==> config.mk <==
export PLATFORM = ihp-sg13g2
export DESIGN_NAME = uart_rx_buffer
export DESIGN_NICKNAME = d
export VERILOG_FILES = /design/src/rtl/uart_rx_buffer_pkg.sv /design/src/rtl/uart_rx_fifo_mem.sv /design/src/rtl/uart_rx_buffer.sv
export SDC_FILE = /design/constraint.sdc
export NUM_CORES = 1
export LEC_CHECK = 0
export BUFFER_PORTS_ARGS = -buffer_cell sg13g2_buf_4
export CAP_MARGIN = 10
export CORE_ASPECT_RATIO = 0.5
export CORE_MARGIN = 18
export CORE_UTILIZATION = 35
export CTS_CLUSTER_DIAMETER = 30
export DETAILED_ROUTE_END_ITERATION = 7
export PLACE_DENSITY = 0.5
export SLEW_MARGIN = 20
export SYNTH_ARGS = -nofsm -noshare
export SYNTH_HDL_FRONTEND = slang
export SYNTH_SLANG_ARGS = --single-unit
==> constraint.sdc <==
create_clock -name clock -period 1.5 [get_ports clock]
set_clock_uncertainty 0.1 [all_clocks]
set_input_delay 0.15 -clock clock [delete_from_list [all_inputs] [get_ports clock]]
set_output_delay 0.15 -clock clock [all_outputs]
set_load 0.1 [all_outputs]
==> src/rtl/uart_rx_buffer_pkg.sv <==
// Shared UART receive-side types and defaults used by the RX character buffer.
// Holds the buffer entry type, the default buffer depth and the controller strobe bundle.
package uart_rx_buffer_pkg;

  localparam int RX_DATA_WIDTH = 8;
  localparam int RX_BUF_DEPTH  = 8;

  typedef struct packed {
    logic [RX_DATA_WIDTH-1:0] data;
    logic                     frame_err;
  } rx_entry_t;

  // Strobes issued by the RX controller; rx_buf_wr drives the buffer's wr_en.
  typedef struct packed {
    logic rx_sample;
    logic rx_shift;
    logic rx_buf_wr;
  } controlPoints_t;

endpackage

==> src/rtl/uart_rx_fifo_mem.sv <==
// Storage for the RX buffer: DEPTH entries, one write port, one registered read port.
// The read register forwards a same-cycle write to the addressed slot so a new head is never stale.
module uart_rx_fifo_mem
  import uart_rx_buffer_pkg::*;
#(
  parameter int  DEPTH   = RX_BUF_DEPTH,
  parameter type entry_t = rx_entry_t,
  localparam int AW      = $clog2(DEPTH)
) (
  input  logic          clock,
  input  logic          reset,
  input  logic          we,
  input  logic [AW-1:0] waddr,
  input  entry_t        wdata,
  input  logic [AW-1:0] raddr,
  output entry_t        rdata
);

  entry_t mem [DEPTH];

  always_ff @(posedge clock) begin
    if (we) begin
      mem[waddr] <= wdata;
    end
  end

  always_ff @(posedge clock) begin
    if (reset) begin
      rdata <= '0;
    end else if (we && (waddr == raddr)) begin
      rdata <= wdata;
    end else begin
      rdata <= mem[raddr];
    end
  end

endmodule

==> src/rtl/uart_rx_buffer.sv <==
// First-word-fall-through receive character buffer with a sticky overrun flag.
// Define UART_RX_FRAME_ERR_EN to store and present the per-character framing-error tag.
module uart_rx_buffer
  import uart_rx_buffer_pkg::*;
#(
  parameter int DATA_WIDTH = RX_DATA_WIDTH,
  parameter int DEPTH      = RX_BUF_DEPTH
) (
  input  logic                     clock,
  input  logic                     reset,
  input  logic                     wr_en,
  input  logic [DATA_WIDTH-1:0]    wr_data,
  input  logic                     wr_frame_err,
  output logic                     rd_valid,
  input  logic                     rd_ready,
  output logic [DATA_WIDTH-1:0]    rd_data,
  output logic                     rd_frame_err,
  output logic [$clog2(DEPTH):0]   count,
  output logic                     full,
  output logic                     overrun,
  input  logic                     overrun_clr
);

  localparam int AW = $clog2(DEPTH);
  localparam int CW = AW + 1;

  typedef struct packed {
    logic [DATA_WIDTH-1:0] data;
    logic                  frame_err;
  } entry_t;

  logic [AW-1:0] rd_ptr;
  logic [AW-1:0] wr_ptr;
  logic [AW-1:0] rd_addr;
  logic [CW-1:0] count_q;
  logic [CW-1:0] count_next;
  logic          rd_valid_q;
  logic          full_q;
  logic          overrun_q;
  logic          push;
  logic          pop;
  logic          drop;
  entry_t        wr_entry;
  entry_t        head;

  // A full buffer still accepts a write when the head leaves in the same cycle.
  always_comb begin
    pop        = rd_valid_q && rd_ready;
    push       = wr_en && (!full_q || pop);
    drop       = wr_en && full_q && !pop;
    count_next = count_q;
    if (push && !pop) begin
      count_next = count_q + 1'b1;
    end else if (pop && !push) begin
      count_next = count_q - 1'b1;
    end
    rd_addr = pop ? rd_ptr + 1'b1 : rd_ptr;
  end

  always_ff @(posedge clock) begin
    if (reset) begin
      rd_ptr     <= '0;
      wr_ptr     <= '0;
      count_q    <= '0;
      rd_valid_q <= 1'b0;
      full_q     <= 1'b0;
      overrun_q  <= 1'b0;
    end else begin
      if (push) begin
        wr_ptr <= wr_ptr + 1'b1;
      end
      if (pop) begin
        rd_ptr <= rd_ptr + 1'b1;
      end
      count_q    <= count_next;
      rd_valid_q <= (count_next != '0);
      full_q     <= (count_next == CW'(DEPTH));
      if (drop) begin
        overrun_q <= 1'b1;
      end else if (overrun_clr) begin
        overrun_q <= 1'b0;
      end
    end
  end

  uart_rx_fifo_mem #(
    .DEPTH   (DEPTH),
    .entry_t (entry_t)
  ) u_mem (
    .clock (clock),
    .reset (reset),
    .we    (push),
    .waddr (wr_ptr),
    .wdata (wr_entry),
    .raddr (rd_addr),
    .rdata (head)
  );

  assign wr_entry.data = wr_data;
  assign rd_data       = head.data;

`ifdef UART_RX_FRAME_ERR_EN
  assign wr_entry.frame_err = wr_frame_err;
  assign rd_frame_err       = head.frame_err;
`else
  logic unused_frame_err;
  assign wr_entry.frame_err = 1'b0;
  assign rd_frame_err       = 1'b0;
  assign unused_frame_err   = wr_frame_err ^ head.frame_err;
`endif

  assign rd_valid = rd_valid_q;
  assign count    = count_q;
  assign full     = full_q;
  assign overrun  = overrun_q;

endmodule

==> results of run 1 <==
-- Yosys cell counts, types with 13 or more instances --
| library cell | number |
|---|---|
| a21oi_1 | 20 |
| a221oi_1 | 15 |
| buf_1 | 19 |
| buf_2 | 19 |
| dfrbpq_1 | 85 |
| inv_1 | 13 |
| mux2_1 | 80 |
| nand2_1 | 15 |
| nand3_1 | 19 |
| nor2_1 | 31 |
| nor2b_1 | 20 |
| nor3_1 | 14 |
| o21ai_1 | 34 |
-- critical path: stages, from the launching register on --
cell and delay (ps):
dfrbpq_2 200, and2_2 120, or4_1 200, a221oi_1 190, buf_8 130, a221oi_1 40, a221oi_1 250
-- where the power goes --
| part | internal (mW) | total (mW) | switching (mW) |
|---|---|---|---|
| Clock | 1.62 | 2.41 | 0.790 |
| Sequential | 3.70 | 3.90 | 0.205 |
| Combinational | 0.693 | 1.50 | 0.806 |
-- cells by family (layout without fill, tap and decap cells) --
family / count (synthesis) / in the layout
AND/OR/NAND/NOR: 154 / 154
flip-flops: 85 / 85
multiplexers: 82 / 82
AO/OA/AOI/OAI: 77 / 77
buffers and inverters: 63 / 161
XOR/XNOR: 13 / 13
other: 2 / 86
-- through the flow --
stage	cell area, sq um	utilization (%)
after floorplan	9360	-
after global placement	9880	40.4
after detailed placement	9880	40.4
after CTS	10900	44.4
after global routing	10900	44.6
final	10900	44.6
-- area by class of cell --
class | count | area (sq um)
Clock buffer | 17 | 749
Tie cell | 86 | 624
Timing Repair Buffer | 120 | 1250
Fill cell | 1469 | 13600
Sequential cell | 85 | 4170
Clock inverter | 11 | 59.9
Multi-Input combinational cell | 326 | 3980
Inverter | 13 | 74.4
-- what timing repair did --
action,CTS,global route
setup buffers,1,1
pin swaps,2,4
hold buffers,9,0
hold endpoints to repair,22,0
gates resized for setup,1,12
endpoints found under the setup margin,1,8
-- sequential cells by signal, indices dropped and copies added, names as in the netlist --
| register | flops |
|---|---|
| rd_valid | 1 |
| count | 4 |
| rd_ptr | 3 |
| wr_ptr | 3 |
| u_mem.mem | 64 |
| overrun | 1 |
| u_mem.rdata | 8 |
| full | 1 |
-- layer usage --
metal	up-vias	track usage [%]	wire, microns
Metal4	2	0	243
Metal1	2012	-	-
Metal5	-	0	1
Metal2	1686	14.2	8680
Metal3	64	10.9	8500
-- worst paths after layout --
path / start / end / depth (start not counted)
worst max-delay path: rd_valid / u_mem.rdata[6] / 6
worst min-delay path: wr_data[5] / u_mem.rdata[6] / 3
worst max register to register: rd_valid / u_mem.rdata[6] / 6
worst min register to register: overrun / overrun / 2
==> reports/results.ini, run 1 <==
[placed_design]
hpwlAfterDp_mm = 12.9
dp_cells = 619
port_buffers = 27
post-place-ws_ps = -20.5
gp_congestion = 0.448

[global_routing]
overflow = 0
globalRouteTotalUtil_pct = 6.18
grt_antenna_before_repair = 0
grt_pass1_vias = 4025
grt_max_degree = 17
grt_pass1_wl_mm = 26.8

[run_status]
outcome = finished, violations left
violations = max-fanout violations

[synthesis]
synth.avg_cell_area_sq_um = 18.4
synth_area_leaders = dfrbpq_1 (48%), mux2_1 (17%), o21ai_1 (3.5%)
synth-xor-area-share_pct = 2.16
ys_warn_count = 1
synth_top_area_share_pct = 47.6
synth-compound-area-share_pct = 9.23
syn_inst = 476
synth_top_area_cell = dfrbpq_1
synth_comb_area_leader = multiplexers
synth_cell_types = 35
ys_seq_elements = 85
yosysSeqAreaShare_pct = 47.6
synthMuxAreaShare_pct = 17.5
synth_flop_cell = dfrbpq_1
yosys.area_share.simple_pct = 16.5
syn_area_sq_mm = 0.00875

[timing]
tns_ps = 0
worstMarginPinSlew_ps = 237
drv_fanout = 1
setup_ws_ps = 66.9
whs_ps = 26.2
period_minus_slack_ps = 1430
finalHoldViolCount = 0
rsz0062_at_grt = yes
drv_slew = 0
relSlewSlack_pct = 90.5
setup-violations-final = 0
final.period_utilization_pct = 95.5
fmax_mhz = 698

[setup_path]
cp_max_fo = 5
start_kind = flop
crit_type = flop to flop
rrSetupSlack_ps = 70
cp_data_required_time_ps = 1510
arrival_ps = 1440
cp-end-kind = flop

[clock_network]
cts_root_buf = buf_8
cts_buffers = 17
cts.sink_count = 85
cts.reportedPaths.clkPinSlew_ps = 30
cts_tree = done
htree_levels = 4
clk_path_buf_depth = 2
insertion_delay_ps = 300

[die]
start_util_pct = 35.8
taps = 0
die_area_sq_mm = 0.0384
core_area_sq_mm = 0.0245
chipHeight_microns = 148
fp.dieW_microns = 260
ios = 30
rows = 29

[layout]
num_antenna_cells = 0
final_cell_mix = tiehi (85), dfrbpq_1 (84), mux2_1 (80), buf_1 (59), o21ai_1 (34)
drive_gt1_share_pct = 11.9
nNetsFinal = 663
layout_commonest_cell = tiehi
syn2layout_area_growth_pct = 24.6
layoutNonFillerInstCount = 658

[drt]
wl_per_cell_microns = 26.5
drt_iter0_markers = 244
firstDrtPassIters = 6
antenna_left = 0
viasPerCell = 5.72
vias = 3764
wl_mm = 17.4
route.detailed.drc = 0

[pwr]
total_leakage_power_nw = 910
power_density_mw_per_mm2 = 716
ir_drop_mv = 5.79
fin_total_pwr_mw = 7.81

[min_path]
hp-class = input pin to flop

[job]
drv_cap = 0

No activity file was read; power rests on OpenSTA's default activity.
==> inputs of run 2 (changes only) <==
Settings changed: CTS_CLUSTER_SIZE from default to 6.
Clock period 1.5 ns to 1.35 ns, I/O delays scaled along.
==> run 2 against run 1 <==
  * The run still ends with max-fanout violations unresolved
  * Critical path type unchanged
  * Fmax is 6.2% higher
  * Worst hold slack better by 81 ps
  * Critical path depth is 1 higher
  * Largest power group unchanged
  * Final cell count is 0.46% higher
  * Critical endpoint unchanged
==> reports/results.ini, run 2 (synthesis gave the netlist of run 1 again) <==
[timing]
final.period_utilization_pct = 100  ; was 95.5%
drv_slew = 0  ; unchanged
relSlewSlack_pct = 91.4  ; was 90.5%
rsz0062_at_grt = yes  ; unchanged
worstMarginPinSlew_ps = 215  ; was 237 ps
period_minus_slack_ps = 1350  ; was 1430 ps
drv_fanout = 1  ; unchanged
setup-violations-final = 0  ; unchanged
setup_ws_ps = 0.513  ; was 66.9 ps
tns_ps = 0  ; unchanged
fmax_mhz = 741  ; was 698 MHz
finalHoldViolCount = 0  ; unchanged

[placed_design]
gp_congestion = 0.450  ; was 0.448
port_buffers = 27  ; unchanged
hpwlAfterDp_mm = 13.1  ; was 12.9 mm
post-place-ws_ps = -44.8  ; was -20.5 ps
dp_cells = 620  ; was 619

[layout]
largest_reg_flops = 64  ; unchanged
num_antenna_cells = 0  ; unchanged
layout_commonest_cell = tiehi  ; unchanged
n_fill_cell = 1478  ; was 1,469
nNetsFinal = 666  ; was 663
layoutNonFillerInstCount = 661  ; was 658
fin_util_pct = 45.0  ; was 44.6%
final_cell_mix = tiehi (85), mux2_1 (80), dfrbpq_1 (79), buf_1 (51), buf_4 (36)  ; was tiehi (85), dfrbpq_1 (84), mux2_1 (80), buf_1 (59), o21ai_1 (34)
drive_gt1_share_pct = 13.8  ; was 11.9%
largest-register = u_mem.mem  ; unchanged
multi_input_area_sq_mm = 0.00397  ; was 0.00398 sq mm
syn2layout_area_growth_pct = 25.9  ; was 24.6%
seqCellArea_sq_mm = 0.00417  ; about the same

[drt]
wl_mm = 17.7  ; was 17.4 mm
antenna_left = 0  ; unchanged
dr_wl_metal3_mm = 8.72  ; was 8.50 mm
route.detailed.drc = 0  ; unchanged
vias = 3767  ; was 3,764
wl_per_cell_microns = 26.7  ; was 26.5 microns
routedLengthmetal2_mm = 8.75  ; was 8.68 mm
highest_layer = Metal4  ; was Metal5
firstDrtPassIters = 4  ; was 6
dr_wl_metal4_microns = 202  ; was 243 microns
drt_iter0_markers = 191  ; was 244
viasPerCell = 5.70  ; was 5.72

[setup_path]
r2r-end = u_mem.rdata[6]  ; unchanged
crit_type = flop to flop  ; unchanged
cp_data_required_time_ps = 1410  ; was 1510 ps
arrival_ps = 1400  ; was 1440 ps
endpoint = u_mem.rdata[6]  ; unchanged
critPathLaunch = rd_valid  ; unchanged
start_kind = flop  ; unchanged
rrSetupSlack_ps = 0.5  ; was 70 ps
cp-end-kind = flop  ; unchanged
r2r-start = rd_valid  ; unchanged
cp_max_fo = 5  ; unchanged
reg2regPathDepth = 7  ; was 6

[die]
start_util_pct = 35.8  ; unchanged
rows = 29  ; unchanged
fp.dieW_microns = 260  ; unchanged
die_area_sq_mm = 0.0384  ; unchanged
taps = 0  ; unchanged
core_area_sq_mm = 0.0245  ; unchanged
chipHeight_microns = 148  ; unchanged
ios = 30  ; unchanged

[min_path]
min_delay_path_depth = 4  ; was 3
hp-class = input pin to flop  ; unchanged

[global_routing]
grt_antenna_before_repair = 0  ; unchanged
grt_pass1_wl_mm = 27.9  ; was 26.8 mm
globalRouteTotalUtil_pct = 6.41  ; was 6.18%
overflow = 0  ; unchanged
grt_pass1_vias = 4196  ; was 4,025
grt_max_degree = 17  ; unchanged

[clock_network]
cts.reportedPaths.clkPinSlew_ps = 30  ; about the same
cts_tree = done  ; unchanged
clk_path_buf_depth = 2  ; unchanged
insertion_delay_ps = 300  ; about the same
htree_levels = 4  ; unchanged
cts.sink_count = 85  ; unchanged
cts_root_buf = buf_8  ; unchanged
cts_buffers = 17  ; unchanged

[pwr]
combPwrFrac_pct = 19.4  ; was 19.2%
ir_drop_mv = 14.4  ; was 5.79 mV
power_density_mw_per_mm2 = 790  ; was 716 mW/mm^2
seqPwrFrac_pct = 50.0  ; about the same
p_int_mw = 6.71  ; was 6.01 mW
switching_power_mw = 1.99  ; was 1.80 mW
power.clock.fraction_pct = 30.6  ; was 30.8%
total_leakage_power_nw = 903  ; was 910 nW
swShare_pct = 22.9  ; was 23.1%
fin_total_pwr_mw = 8.70  ; was 7.81 mW

[run_status]
violations = max-fanout violations  ; unchanged
outcome = finished, violations left  ; unchanged

[job]
drv_cap = 0  ; unchanged

==> run 2: changes by cell type in the layout (fill, tap and decap cells not counted), sizes merged <==
cell	before	now
buf	128	130
dlygate4sd3	9	10
==> run 2: what timing repair did <==
action | 4_1_cts | 5_1_grt
gates resized for setup | 7 | 7
endpoints found under the hold margin | 19 | 0
hold buffers | 10 | 0
setup buffers | 1 | 2
pin swaps | 5 | 5
setup endpoints to repair | 8 | 32
==> run 2: worst max-delay path, cell delays in order (launching register included) <==
cell and delay [ps]:
dfrbpq_2 210, and2_2 140, buf_8 90, xnor2_1 150
buf_8 140, mux4_1 170, nand2_1 60, a221oi_1 150
==> run 2: worst min path at each step <==
| stage | endpoint | from | slack, ps |
|---|---|---|---|
| after floorplan | overrun | overrun_clr | 170 |
| after global placement | wr_ptr[2] | reset | 200 |
| after detailed placement | wr_ptr[2] | reset | 200 |
| after CTS | wr_ptr[0] | wr_en | 70 |
| after global routing | overrun | wr_en | 120 |
| final | overrun | wr_en | 110 |
==> run 2: layout make-up <==
type                            instances  area share (%)
Clock inverter                         11           0.544
Tie cell                               86            5.67
Sequential cell                        85            37.9
Inverter                               13           0.642
Timing Repair Buffer                  123            12.4
Multi-Input combinational cell        326            36.1
Clock buffer                           17            6.80
==> run 2: per-stage QoR <==
step	instance area (sq um)	hold WS, ps
2_1_floorplan	9360	175
3_3_place_gp	9980	199
3_5_place_dp	9980	201
4_1_cts	11000	74.3
5_1_grt	11000	119
6_report	11000	107
==> run 2: power by group through the flow <==
| stage | Clock, mW | Combinational, mW | Sequential [mW] |
|---|---|---|---|
| 3_5_place_dp | 0 | 1.65 | 4.38 |
| 4_1_cts | 2.73 | 1.68 | 4.35 |
| 2_1_floorplan | 0 | 0.975 | 4.59 |
| 6_report | 2.66 | 1.69 | 4.35 |
| 3_3_place_gp | 0 | 1.64 | 4.38 |
| 5_1_grt | 2.82 | 1.83 | 4.40 |
==> run 2: per-layer routing <==
layer | up-vias | GRT usage (%)
Metal2 | 1706 | 14.6
Metal5 | - | 0
Metal1 | 2021 | -
Metal4 | 0 | 0
Metal3 | 40 | 11.4
